**src/rtl/lp_tree_deserializer_pkg.sv**
```systemverilog
// Shared types and helpers for the low-power tree serdes receive path.
package lp_serdes_pkg;

  typedef enum logic [1:0] {
    StHunt,
    StAcquire,
    StLocked
  } rx_state_e;

  localparam logic [7:0] SyncWordDefault = 8'hB8;

  // Width of a counter that spans slot 0 (sync) through slot frame_words.
  function automatic int unsigned word_cnt_w(input int unsigned frame_words);
    return (frame_words < 1) ? 1 : $clog2(frame_words + 1);
  endfunction

endpackage

```
**src/rtl/lp_tree_deserializer_if.sv**
```systemverilog
// Serial-in / word-out bundle of the tree deserializer.
interface lp_tree_deserializer_if #(
  parameter int unsigned Width = 8
);
  logic             din_i;
  logic             en_i;
  logic [Width-1:0] data_o;
  logic             valid_o;
  logic             locked_o;
  logic             sync_err_o;

  // Driver side (pad / stimulus).
  modport master (
    output din_i, en_i,
    input  data_o, valid_o, locked_o, sync_err_o
  );

  // Deserializer side.
  modport slave (
    input  din_i, en_i,
    output data_o, valid_o, locked_o, sync_err_o
  );
endinterface

```
**src/rtl/lp_tree_deserializer_shift.sv**
```systemverilog
// Bit shifter with in-word bit counter and word-boundary strobe.
module lp_deser_shift #(
  parameter int unsigned Width = 8
) (
  input  logic             clk_i,
  input  logic             rst_i,
  input  logic             en_i,
  input  logic             din_i,
  input  logic             count_en_i,
  output logic [Width-1:0] sr_next_o,
  output logic             word_done_o
);

  localparam int unsigned BitCntW = $clog2(Width);
  localparam logic [BitCntW-1:0] BitLast = BitCntW'(Width - 1);

  logic [Width-1:0]   sr_q;
  logic [BitCntW-1:0] bit_cnt_q, bit_cnt_d;

  // Comparisons downstream see the word including this cycle's bit.
  assign sr_next_o   = {sr_q[Width-2:0], din_i};
  assign word_done_o = en_i && count_en_i && (bit_cnt_q == BitLast);

  // Bit position only advances while framed; held at 0 while hunting.
  always_comb begin
    bit_cnt_d = bit_cnt_q;
    if (!count_en_i) begin
      bit_cnt_d = '0;
    end else if (en_i) begin
      bit_cnt_d = (bit_cnt_q == BitLast) ? '0 : bit_cnt_q + BitCntW'(1);
    end
  end

  // Shift register and bit counter state.
  always_ff @(posedge clk_i or negedge rst_i) begin
    if (!rst_i) begin
      sr_q      <= '0;
      bit_cnt_q <= '0;
    end else begin
      if (en_i) begin
        sr_q <= sr_next_o;
      end
      bit_cnt_q <= bit_cnt_d;
    end
  end

endmodule

```
**src/rtl/lp_tree_deserializer.sv**
```systemverilog
// Frame-locking deserializer: hunts for the sync word, acquires lock over
// several frames, then emits aligned data words with a one-cycle strobe.
module lp_tree_deserializer
  import lp_serdes_pkg::*;
#(
  parameter int unsigned     Width      = 8,
  parameter logic [Width-1:0] SyncWord  = Width'(SyncWordDefault),
  parameter int unsigned     FrameWords = 4,
  parameter int unsigned     LockFrames = 2,
  parameter int unsigned     MissLimit  = 2
) (
  input  logic                  clk_i,
  input  logic                  rst_i,
  lp_tree_deserializer_if.slave bus_io
);

  localparam int unsigned WcW = word_cnt_w(FrameWords);
  localparam int unsigned GcW = $clog2(LockFrames + 1);
  localparam int unsigned McW = $clog2(MissLimit + 1);

  localparam logic [WcW-1:0] WordLast   = WcW'(FrameWords);
  localparam logic [GcW-1:0] GoodTarget = GcW'(LockFrames);
  localparam logic [McW-1:0] MissTarget = McW'(MissLimit);

  rx_state_e        state_q, state_d;
  logic [WcW-1:0]   word_cnt_q, word_cnt_d;
  logic [GcW-1:0]   good_cnt_q, good_cnt_d;
  logic [McW-1:0]   miss_cnt_q, miss_cnt_d;
  logic [Width-1:0] data_q, data_d;
  logic             valid_q, valid_d;
  logic             sync_err_q, sync_err_d;

  logic [Width-1:0] sr_next;
  logic             word_done;
  logic             sync_hit;
  logic             sync_slot;
  logic [WcW-1:0]   word_cnt_inc;

  lp_deser_shift #(
    .Width(Width)
  ) u_shift (
    .clk_i      (clk_i),
    .rst_i      (rst_i),
    .en_i       (bus_io.en_i),
    .din_i      (bus_io.din_i),
    .count_en_i (state_q != StHunt),
    .sr_next_o  (sr_next),
    .word_done_o(word_done)
  );

  assign sync_hit     = (sr_next == SyncWord);
  assign sync_slot    = (word_cnt_q == '0);
  assign word_cnt_inc = (word_cnt_q == WordLast) ? '0 : word_cnt_q + WcW'(1);

  // Framing FSM: next state, slot counters and output pulses.
  always_comb begin
    state_d    = state_q;
    word_cnt_d = word_cnt_q;
    good_cnt_d = good_cnt_q;
    miss_cnt_d = miss_cnt_q;
    data_d     = data_q;
    valid_d    = 1'b0;
    sync_err_d = 1'b0;

    unique case (state_q)
      StHunt: begin
        // No word alignment here, so every bit position is a candidate.
        if (bus_io.en_i && sync_hit) begin
          word_cnt_d = WcW'(1);
          good_cnt_d = GcW'(1);
          miss_cnt_d = '0;
          state_d    = (LockFrames <= 1) ? StLocked : StAcquire;
        end
      end

      StAcquire: begin
        if (word_done) begin
          word_cnt_d = word_cnt_inc;
          if (sync_slot) begin
            if (sync_hit) begin
              good_cnt_d = good_cnt_q + GcW'(1);
              if (good_cnt_d == GoodTarget) begin
                state_d    = StLocked;
                miss_cnt_d = '0;
              end
            end else begin
              sync_err_d = 1'b1;
              state_d    = StHunt;
              word_cnt_d = '0;
              good_cnt_d = '0;
              miss_cnt_d = '0;
            end
          end
        end
      end

      StLocked: begin
        if (word_done) begin
          word_cnt_d = word_cnt_inc;
          if (sync_slot) begin
            if (sync_hit) begin
              miss_cnt_d = '0;
            end else begin
              // Flywheel: keep alignment until too many misses in a row.
              sync_err_d = 1'b1;
              miss_cnt_d = miss_cnt_q + McW'(1);
              if (miss_cnt_d == MissTarget) begin
                state_d    = StHunt;
                word_cnt_d = '0;
                good_cnt_d = '0;
                miss_cnt_d = '0;
              end
            end
          end else begin
            data_d  = sr_next;
            valid_d = 1'b1;
          end
        end
      end

      default: begin
        state_d = StHunt;
      end
    endcase
  end

  // Framing state and registered outputs.
  always_ff @(posedge clk_i or negedge rst_i) begin
    if (!rst_i) begin
      state_q    <= StHunt;
      word_cnt_q <= '0;
      good_cnt_q <= '0;
      miss_cnt_q <= '0;
      data_q     <= '0;
      valid_q    <= 1'b0;
      sync_err_q <= 1'b0;
    end else begin
      state_q    <= state_d;
      word_cnt_q <= word_cnt_d;
      good_cnt_q <= good_cnt_d;
      miss_cnt_q <= miss_cnt_d;
      data_q     <= data_d;
      valid_q    <= valid_d;
      sync_err_q <= sync_err_d;
    end
  end

  assign bus_io.data_o     = data_q;
  assign bus_io.valid_o    = valid_q;
  assign bus_io.locked_o   = (state_q == StLocked);
  assign bus_io.sync_err_o = sync_err_q;

  // Bit counting is disabled while hunting, so a match never lands on a boundary.
  hunt_no_word_done_a: assert property (@(posedge clk_i) disable iff (!rst_i)
    !(state_q == StHunt && word_done));

  // A slot is either a sync slot or a data slot, never both.
  pulse_excl_a: assert property (@(posedge clk_i) disable iff (!rst_i)
    !(valid_q && sync_err_q));

endmodule

```
**src/flat_wrapper.sv**
```systemverilog
// flat-port wrapper written by rule: the top's interface ports become plain ports
module lp_tree_deserializer_flat import lp_serdes_pkg::*;
#(
  parameter int unsigned     Width      = 8,
  parameter logic [Width-1:0] SyncWord  = Width'(SyncWordDefault),
  parameter int unsigned     FrameWords = 4,
  parameter int unsigned     LockFrames = 2,
  parameter int unsigned     MissLimit  = 2
)
  (clk_i, rst_i, bus_io_din_i, bus_io_en_i, bus_io_data_o, bus_io_valid_o, bus_io_locked_o, bus_io_sync_err_o);
  lp_tree_deserializer_if #(.Width(Width)) bus_io_i ();
  input  logic clk_i;
  input  logic rst_i;
  input wire logic [$bits(bus_io_i.din_i)-1:0] bus_io_din_i;
  input wire logic [$bits(bus_io_i.en_i)-1:0] bus_io_en_i;
  output wire logic [$bits(bus_io_i.data_o)-1:0] bus_io_data_o;
  output wire logic [$bits(bus_io_i.valid_o)-1:0] bus_io_valid_o;
  output wire logic [$bits(bus_io_i.locked_o)-1:0] bus_io_locked_o;
  output wire logic [$bits(bus_io_i.sync_err_o)-1:0] bus_io_sync_err_o;
  assign bus_io_i.din_i = bus_io_din_i;
  assign bus_io_i.en_i = bus_io_en_i;
  assign bus_io_data_o = bus_io_i.data_o;
  assign bus_io_valid_o = bus_io_i.valid_o;
  assign bus_io_locked_o = bus_io_i.locked_o;
  assign bus_io_sync_err_o = bus_io_i.sync_err_o;
  lp_tree_deserializer #(.Width(Width), .SyncWord(SyncWord), .FrameWords(FrameWords), .LockFrames(LockFrames), .MissLimit(MissLimit)) u_core (.clk_i(clk_i), .rst_i(rst_i), .bus_io(bus_io_i));
endmodule
```
**config.mk**
```make
export PLATFORM = asap7
export DESIGN_NAME = lp_tree_deserializer_flat
export DESIGN_NICKNAME = d
export VERILOG_FILES = /design/src/rtl/lp_tree_deserializer_pkg.sv /design/src/rtl/lp_tree_deserializer_if.sv /design/src/rtl/lp_tree_deserializer_shift.sv /design/src/rtl/lp_tree_deserializer.sv /design/src/flat_wrapper.sv
export SDC_FILE = /design/constraint.sdc
export NUM_CORES = 1
export LEC_CHECK = 0
export BUFFER_PORTS_ARGS = -buffer_cell BUFx2_ASAP7_75t_R
export CORE_UTILIZATION = 45
export CORNER = WC
export CTS_CLUSTER_SIZE = 24
export DETAILED_ROUTE_END_ITERATION = 7
export PLACE_DENSITY = 0.67
export RECOVER_POWER = 100
export SYNTH_ARGS = -nofsm -noshare
export SYNTH_HDL_FRONTEND = slang
export SYNTH_SLANG_ARGS = --single-unit
```
**constraint.sdc**
```tcl
# times in ps, capacitances in fF
create_clock -name clk_i -period 560 [get_ports clk_i]
set_input_delay 84 -clock clk_i [delete_from_list [all_inputs] [get_ports clk_i]]
set_output_delay 84 -clock clk_i [all_outputs]
set_load 1 [all_outputs]
```
==> impl_metrics.json, run 1 <==
{
  "compound_cell_area_share_of_the_yosys_netlist_pct": 21.8,
  "placed_cells_incl_taps": 255,
  "number_of_nets_in_the_finished_design": 214,
  "slew-limit-headroom_pct": 40.0,
  "cts_post_setup_buffers_inserted": 0,
  "post_cts_resized": 0,
  "cts_root_buffer": "BUFx2",
  "viasPerCell": 6.16,
  "synth_simple_gate_area_share_pct": 25.4,
  "cp_data_required_time_ps": 603,
  "cts-buffers-inserted": 5,
  "yosys.cell_types.count": 36,
  "drt_iter0_drc": 30,
  "max_slew.worst_pin.slew_ps": 192,
  "drv_cap": 0,
  "h_tree_lvl_count": 2,
  "globalRoute.totalOverflow": 0,
  "clk-insertion-delay-late_ps": 76,
  "fin_total_pwr_w": 0.000193,
  "globalplace.congestion": 0.552,
  "syn-mean-instance-area_sq_um": 0.146,
  "yosysSeqAreaShare_pct": 45.6,
  "p_leak_nw": 252,
  "cts_tree": "built",
  "power_density_mw_per_mm2": 6840,
  "critical_path_at_ps": 530,
  "post_synth_xor_area_fraction_pct": 0.665,
  "grt_max_degree": 30,
  "synth.ff_latch_count": 29,
  "layout-drive-gt1-share_pct": 28.9,
  "num_antenna_cells": 0,
  "path_clk_slew_ps": 45,
  "fp-row-count": 26,
  "grt_pass1_wl_um": 674,
  "worst_hold_path_type": "input pin to asynchronous set/reset pin",
  "width_of_the_chip_um": 9.32,
  "placeableCoreArea_sq_um": 51.2,
  "die_height_um": 9.32,
  "grt_setup_unrepaired": "false",
  "synthArstFlopShare_pct": 100,
  "fillerInstances": 281,
  "dp.final_hpwl_um": 298,
  "instances_no_fill": 263,
  "report.final.slew_viol_count": 0,
  "startpoint_class": "register",
  "crit_path_end_kind": "register",
  "wl_per_cell_um": 1.51,
  "setup_tns_final_ps": 0,
  "synth_comb_area_leader": "simple AND/OR/NAND/NOR gates",
  "cts_hold_buf": 0,
  "die_area_sq_um": 86.9,
  "ant_nets": 0,
  "hold_viol": 0,
  "first_pass_iteration_count_of_the_detailed_router": 2,
  "layout_setup_ws_ps": 73.1,
  "post_synth_inst_count": 165,
  "area_of_the_multi_input_gates_sq_um": 11.3,
  "cts_max_path_buffers": 2,
  "seqCellArea_sq_um": 11.0,
  "final.min_clock_period_ps": 487,
  "effective_utilization_at_floorplan_pct": 47.2,
  "finalWirelength_um": 398,
  "finalCritPeriodShare_pct": 86.9,
  "floorplan.io_pins": 15,
  "vdd_drop_max_v": 0.00132,
  "critPathMaxFanout": 11,
  "clock_sinks": 29,
  "place_ws_ps": 113,
  "setup_viol": 0,
  "max_freq_mhz": 2050,
  "total_via_count_after_detailed_routing": 1619,
  "fin_worst_skew_ps": 7.42,
  "drc_errors": 0,
  "run_status": "complete, no violations",
  "syn_area_sq_um": 24.1,
  "synthAdderAreaFrac_pct": 0,
  "ys_warn_count": 1,
  "area_growth_pct": 16.9,
  "synth_top_flop_cell": "DFFASRHQNx1",
  "port-buffer-count": 14,
  "grt_pass1_vias": 1476,
  "overall_global_routing_resource_usage_pct": 6.03,
  "layout.core_utilization_pct": 55.1,
  "critPathKind": "register to register"
}
## cells in the final DEF, fill, tap and decap left out
cell	instances
OA31x2	1
OR5x1	1
NAND3x1	2
AND2x2	9
AND5x1	2
AND4x1	4
OA21x2	16
OAI22x1	2
OAI21x1	1
AND3x1	7
AOI21x1	7
AOI211x1	1
INVx4	1
INVx1	23
BUFx10	2
OR3x1	4
NOR2x1	4
OA211x2	1
AO221x1	2
NOR3x1	3
AO21x1	8
OR4x2	1
NAND2x1	16
XOR2x2	1
BUFx2	20
INVx3	1
AOI221x1	2
OR2x2	4
DFFASRHQNx1	29
AO211x2	1
TIEHIx1	29
INVx2	1
AND4x2	1
OR4x1	3
AO31x2	1
## state kept, by name, indices dropped and copies added, names as in the netlist
| name | flops |
|---|---|
| u_core.good_cnt_q | 2 |
| u_core.bus_io.data_o | 8 |
| u_core.u_shift.bit_cnt_q | 3 |
| u_core.state_q | 2 |
| u_core.bus_io.valid_o | 1 |
| u_core.miss_cnt_q | 2 |
| u_core.word_cnt_q | 3 |
| u_core.u_shift.sr_q | 7 |
| u_core.bus_io.sync_err_o | 1 |
## report_power, final
group | total (W) | internal, W | switching, W
clock | 0.0000367 | 0.0000195 | 0.0000172
combinational | 0.0000821 | 0.0000415 | 0.0000404
sequential | 0.0000743 | 0.0000601 | 0.0000141
total | 0.000193 | 0.000121 | 0.0000718
## critical path, cell delays in order (launching register included)
cell	delay (ps)
DFFASRHQNx1	122
AND2x2	45
AND5x1	109
AOI221x1	94
OR2x2	62
OAI22x1	22
## cells in the mapped netlist, types with 2 or more instances
| cell | instances | share of area, % |
|---|---|---|
| OR2x2 | 4 | 1.5 |
| INVx1 | 22 | 4.0 |
| AOI221x1 | 2 | 1.7 |
| OR3x1 | 4 | 1.5 |
| AND4x1 | 4 | 1.7 |
| OR4x1 | 3 | 1.3 |
| NOR2x1 | 4 | 1.5 |
| AOI21x1 | 7 | 3.4 |
| BUFx2 | 2 | 0.60 |
| OAI22x1 | 2 | 1.2 |
| AO221x1 | 2 | 1.2 |
| INVx2 | 2 | 0.48 |
| NAND2x1 | 16 | 5.8 |
| NOR3x1 | 3 | 2.0 |
| AO21x1 | 7 | 2.5 |
| OA21x2 | 16 | 6.8 |
| AND2x2 | 9 | 3.3 |
| DFFASRHQNx1 | 29 | 46 |
| AND3x1 | 7 | 2.5 |
| NAND3x1 | 2 | 1.3 |
| BUFx3 | 3 | 1.1 |
## final cells by class
class,instances,area share [%]
inverters,25,4.03
repair buffers,15,3.88
well taps,52,5.37
clock buffers,7,2.74
tie cells,29,4.50
flip-flops and latches,29,39.0
multi-input cells,105,40.2
clock inverters,1,0.310
## path summary, 6_finish.rpt
| path | cells after the start | end | start | slack (ps) |
|---|---|---|---|---|
| min | 1 | u_core.word_cnt_q[1]$_DFFE_PN0P_ | rst_i | 35 |
| max in group asynchronous | 1 | u_core.bus_io.data_o[2]$_DFFE_PN0P_ | rst_i | 476 |
| min in group clk_i | 2 | u_core.u_shift.sr_q[0]$_DFFE_PN0P_ | bus_io_din_i | 42 |
| max | 5 | u_core.word_cnt_q[1]$_DFFE_PN0P_ | u_core.u_shift.sr_q[1]$_DFFE_PN0P_ | 73 |
| max reg2reg | 5 | u_core.word_cnt_q[1]$_DFFE_PN0P_ | u_core.u_shift.sr_q[1]$_DFFE_PN0P_ | 73 |
| min reg2reg | 1 | u_core.good_cnt_q[1]$_DFFE_PN0P_ | u_core.good_cnt_q[1]$_DFFE_PN0P_ | 81 |
## per-layer routing
metal,wire (um),up-vias,GRT usage (%)
M7,0,-,0
M6,0,0,0
M5,9,0,1.91
M4,30,13,2.39
M3,195,72,11.5
M2,164,909,13.8
M1,-,625,-
## metrics by stage
step,cell area (sq um),hold WS [ps]
2_1_floorplan,25.4,55.8
3_3_place_gp,27.6,82.3
3_5_place_dp,27.6,82.8
4_1_cts,28.4,36.0
5_1_grt,28.2,34.4
6_report,28.2,35.1
## cells by family after synthesis
group,count (synthesis)
simple gates,61
other cells,1
flops,29
xor+xnor,1
compound gates,43
buf+inv,30
No activity file was read; power rests on OpenSTA's default activity.
==> run 2, diff against run 1 <==
--- a/config.mk
+++ b/config.mk
@@ -6,11 +6,11 @@
 export NUM_CORES = 1
 export LEC_CHECK = 0
 export BUFFER_PORTS_ARGS = -buffer_cell BUFx2_ASAP7_75t_R
-export CORE_UTILIZATION = 45
+export CORE_UTILIZATION = 40
 export CORNER = WC
-export CTS_CLUSTER_SIZE = 24
+export CTS_CLUSTER_SIZE = 8
 export DETAILED_ROUTE_END_ITERATION = 7
-export PLACE_DENSITY = 0.67
+export PLACE_DENSITY = 0.61
 export RECOVER_POWER = 100
 export SYNTH_ARGS = -nofsm -noshare
 export SYNTH_HDL_FRONTEND = slang
==> impl_metrics.json, run 2 (synthesized netlist as in run 1, its figures left out) <==
{
  "run_status": "complete, no violations",
  "globalplace.congestion": 0.532,
  "num_antenna_cells": 0,
  "largest_reg_flops": 8,
  "grt_pass1_vias": 1487,
  "dp.final_hpwl_um": 308,
  "die_area_sq_um": 95.4,
  "critPathMaxStageDelay_ps": 122,
  "drv_cap": 0,
  "hold_viol": 0,
  "number_of_nets_in_the_finished_design": 214,
  "worst_path_max_delay_cell": "DFFASRHQNx1",
  "viasPerCell": 6.22,
  "cts_max_path_buffers": 2,
  "power_density_mw_per_mm2": 6880,
  "h_tree_lvl_count": 2,
  "critPathKind": "register to register",
  "drt_iter0_drc": 44,
  "crit_path_end_kind": "register",
  "layout.core_utilization_pct": 48.6,
  "fin_worst_skew_ps": 6.74,
  "post_cts_resized": 0,
  "worst_hold_path_type": "input pin to asynchronous set/reset pin",
  "place_ws_ps": 115,
  "cts_tree": "built",
  "p_leak_nw": 253,
  "setup_viol": 0,
  "area_growth_pct": 17.6,
  "slew-limit-headroom_pct": 40.2,
  "layout-drive-gt1-share_pct": 28.9,
  "path_cells": "AND2x2, AND5x1, AOI221x1, OR2x2, OAI22x1",
  "startpoint_class": "register",
  "fp-row-count": 28,
  "overall_global_routing_resource_usage_pct": 5.54,
  "report.final.slew_viol_count": 0,
  "placeableCoreArea_sq_um": 58.4,
  "die_height_um": 9.77,
  "total_via_count_after_detailed_routing": 1660,
  "cts-buffers-inserted": 5,
  "path_clk_slew_ps": 45,
  "clk-insertion-delay-late_ps": 74,
  "setup_tns_final_ps": 0,
  "critical_path.n_buffers_inverters": 0,
  "grt_pass1_wl_um": 689,
  "cp_data_required_time_ps": 602,
  "layout_setup_ws_ps": 67.6,
  "port-buffer-count": 14,
  "max_freq_mhz": 2030,
  "max_slew.worst_pin.slew_ps": 191,
  "width_of_the_chip_um": 9.77,
  "cts_hold_buf": 0,
  "ant_nets": 0,
  "first_pass_iteration_count_of_the_detailed_router": 4,
  "clock_sinks": 29,
  "wl_per_cell_um": 1.55,
  "cts_root_buffer": "BUFx2",
  "critical_path_at_ps": 534,
  "finalCritPeriodShare_pct": 87.9,
  "floorplan.io_pins": 15,
  "grt_max_degree": 30,
  "grt_setup_unrepaired": "false",
  "fillerInstances": 322,
  "critPathMaxFanout": 11,
  "vdd_drop_max_v": 0.00125,
  "cpLargestDelayFamily": "simple AND/OR/NAND/NOR gates",
  "most_frequent_cells_in_the_layout": "29 x DFFASRHQNx1, 29 x TIEHIx1, 23 x INVx1",
  "effective_utilization_at_floorplan_pct": 41.3,
  "globalRoute.totalOverflow": 0,
  "finalWirelength_um": 415,
  "cts_post_setup_buffers_inserted": 0,
  "drc_errors": 0,
  "fin_total_pwr_w": 0.000195,
  "final.min_clock_period_ps": 492
}
## run 2: cell count changes in the layout (fill, tap and decap cells not counted)
cell,change
BUFx8,+2
INVx4,-1
BUFx10,-1
## run 2: final cells by class
class,count,area [sq um],share of cell area (%)
multi-input cells,105,11.3,40.0
flip-flops and latches,29,11.0,38.7
well taps,56,1.63,5.75
inverters,25,1.14,4.01
clock buffers,8,0.919,3.24
repair buffers,15,1.09,3.85
tie cells,29,1.27,4.47
## run 2: through the flow
step | hold slack (ps) | cells | area (sq um)
after floorplan | 55.8 | 193 | 25.4
after global placement | 82.3 | 259 | 27.7
after detailed placement | 85.4 | 259 | 27.7
after CTS | 38.9 | 267 | 28.6
after global routing | 39.2 | 267 | 28.4
final | 36.2 | 267 | 28.4
## run 2: metal layers
| layer | vias up | GRT usage (%) | part of all wire, % | routed length [um] |
|---|---|---|---|---|
| M1 | 625 | - | - | - |
| M2 | 944 | 12.9 | 41 | 169 |
| M3 | 77 | 10.6 | 50 | 207 |
| M4 | 14 | 1.77 | 6.7 | 28 |
| M5 | 0 | 1.76 | 2.4 | 10 |
| M6 | 0 | 0 | 0 | 0 |
| M7 | - | 0 | 0 | 0 |
## run 2: worst paths after layout
kind	startpoint	to	slack [ps]	cells after the start
min in group clk_i	bus_io_din_i	u_core.u_shift.sr_q[0]$_DFFE_PN0P_	42	2
setup / recovery	u_core.u_shift.sr_q[1]$_DFFE_PN0P_	u_core.word_cnt_q[1]$_DFFE_PN0P_	68	5
max in group asynchronous	rst_i	u_core.state_q[1]$_DFFE_PN0P_	477	1
hold reg to reg	u_core.good_cnt_q[1]$_DFFE_PN0P_	u_core.good_cnt_q[1]$_DFFE_PN0P_	83	1
setup reg to reg	u_core.u_shift.sr_q[1]$_DFFE_PN0P_	u_core.word_cnt_q[1]$_DFFE_PN0P_	68	5
hold / removal	rst_i	u_core.good_cnt_q[1]$_DFFE_PN0P_	36	1
## run 2: where the power goes
group	switching, W	internal, W	total [W]
registers	0.0000139	0.0000601	0.0000740
logic	0.0000406	0.0000415	0.0000822
clock network	0.0000169	0.0000223	0.0000392
total	0.0000713	0.000124	0.000195
## run 2: worst register-to-register path, stage by stage, from the launching register on
cell and delay [ps]:
DFFASRHQNx1 122, AND2x2 47, AND5x1 109, AOI221x1 97
OR2x2 64, OAI22x1 22
==> run 3, diff against run 2 <==
==> constraint.sdc (replaced) <==
# times in ps, capacitances in fF
create_clock -name clk_i -period 470 [get_ports clk_i]
set_input_delay 70.5 -clock clk_i [delete_from_list [all_inputs] [get_ports clk_i]]
set_output_delay 70.5 -clock clk_i [all_outputs]
set_load 1 [all_outputs]
==> impl_metrics.json, run 3 (synthesized netlist as in run 1, its figures left out) <==
{
  "fillerInstances": 294,
  "num_antenna_cells": 0,
  "fin_worst_skew_ps": 8.01,
  "worst_hold_path_type": "input pin to asynchronous set/reset pin",
  "startpoint_class": "register",
  "finalWirelength_um": 411,
  "cts_post_setup_buffers_inserted": 0,
  "drt_iter0_drc": 25,
  "port-buffer-count": 14,
  "overall_global_routing_resource_usage_pct": 5.64,
  "run_status": "complete, no violations",
  "clk-insertion-delay-late_ps": 76,
  "cts_root_buffer": "BUFx2",
  "globalRoute.totalOverflow": 0,
  "detailed_routed_wire_length_on_m4_um": 22,
  "grt_pass1_wl_um": 705,
  "critPathMaxFanout": 15,
  "cp_data_required_time_ps": 520,
  "total_via_count_after_detailed_routing": 1638,
  "critPathMaxStageDelay_ps": 111,
  "width_of_the_chip_um": 9.77,
  "area_growth_pct": 20.8,
  "path_cells": "AND3x1, NOR3x1, NAND2x1, INVx1, NAND2x1, OA21x2",
  "effective_utilization_at_floorplan_pct": 41.3,
  "fin_total_pwr_w": 0.000234,
  "fp-row-count": 28,
  "final.hold.worst_slack_ps": 22.1,
  "wl_per_cell_um": 1.49,
  "viasPerCell": 5.93,
  "die_area_sq_um": 95.4,
  "p_leak_nw": 263,
  "setup_tns_final_ps": 0,
  "largest_reg_flops": 8,
  "finalInstanceArea_sq_um": 29.2,
  "max_freq_mhz": 2270,
  "path_clk_slew_ps": 45,
  "power_density_mw_per_mm2": 8010,
  "first_pass_iteration_count_of_the_detailed_router": 3,
  "slew-limit-headroom_pct": 39.2,
  "grt_setup_unrepaired": "false",
  "number_of_nets_in_the_finished_design": 223,
  "globalplace.congestion": 0.519,
  "route.layer.m2.wl_um": 169,
  "vdd_drop_max_v": 0.00203,
  "placed_cells_incl_taps": 268,
  "grt_pass1_vias": 1609,
  "report.final.slew_viol_count": 0,
  "layout-drive-gt1-share_pct": 32.3,
  "critical_path.n_buffers_inverters": 1,
  "drv_cap": 0,
  "cts_max_path_buffers": 2,
  "placeableCoreArea_sq_um": 58.4,
  "final.min_clock_period_ps": 441,
  "drc_errors": 0,
  "most_frequent_cells_in_the_layout": "29 x BUFx2, 29 x DFFASRHQNx1, 29 x TIEHIx1",
  "crit_path_end_kind": "register",
  "finalCritPeriodShare_pct": 93.9,
  "cts-buffers-inserted": 5,
  "clock_sinks": 29,
  "critPathKind": "register to register",
  "cts_tree": "built",
  "critical_path_at_ps": 491,
  "place_area_sq_um": 28.3,
  "most_used_cell_cp": "NAND2x1",
  "worst_path_max_delay_cell": "DFFASRHQNx1",
  "cts_hold_buf": 0,
  "h_tree_lvl_count": 2,
  "dp.final_hpwl_um": 318,
  "ant_nets": 0,
  "post_cts_resized": 0,
  "route.m3.wl_um": 208,
  "instances_no_fill": 276,
  "hold_viol": 0,
  "max_slew.worst_pin.slew_ps": 195,
  "cpLargestDelayFamily": "simple AND/OR/NAND/NOR gates",
  "setup_viol": 0,
  "die_height_um": 9.77,
  "floorplan.io_pins": 15,
  "grt_max_degree": 30
}
run 3: final cells by class:
| type | count | area, sq um | area share, % |
|---|---|---|---|
| clock inverter | 1 | 0.0875 | 0.300 |
| sequential | 29 | 11.0 | 37.7 |
| tie | 29 | 1.27 | 4.35 |
| timing repair buffer | 24 | 1.75 | 6.00 |
| inverter | 25 | 1.14 | 3.90 |
| clock buffer | 7 | 0.773 | 2.65 |
| tap | 56 | 1.63 | 5.60 |
| multi-input combinational | 105 | 11.5 | 39.5 |
run 3: layer usage:
metal	track usage, %	up-vias	share of wire, %
M7	0	-	0
M6	0	0	0
M5	2.07	0	2.7
M4	1.98	14	5.4
M3	11.4	62	51
M2	12.0	919	41
M1	-	643	-
run 3: final timing paths:
kind,cells past startpoint,end,startpoint,slack [ps]
setup / recovery,6,u_core.bus_io.data_o[2]$_DFFE_PN0P_,u_core.word_cnt_q[2]$_DFFE_PN0P_,29
hold / removal,1,u_core.miss_cnt_q[0]$_DFFE_PN0P_,rst_i,22
setup reg to reg,6,u_core.bus_io.data_o[2]$_DFFE_PN0P_,u_core.word_cnt_q[2]$_DFFE_PN0P_,29
hold reg to reg,1,u_core.miss_cnt_q[0]$_DFFE_PN0P_,u_core.miss_cnt_q[0]$_DFFE_PN0P_,83
max in group asynchronous,1,u_core.good_cnt_q[1]$_DFFE_PN0P_,rst_i,398
min in group clk_i,2,u_core.u_shift.sr_q[0]$_DFFE_PN0P_,bus_io_din_i,29
run 3: where the power goes:
part / internal (W) / switching, W
logic: 0.0000520 / 0.0000530
registers: 0.0000716 / 0.0000129
clock network: 0.0000232 / 0.0000205
run 3: through the flow:
step | setup WS [ps] | utilization [%]
final | 28.8 | 50.0
after global routing | 8.98 | 50.0
after CTS | 26.9 | 50.0
after detailed placement | 35.0 | 48.5
after global placement | 48.7 | 48.5
after floorplan | 66.5 | -
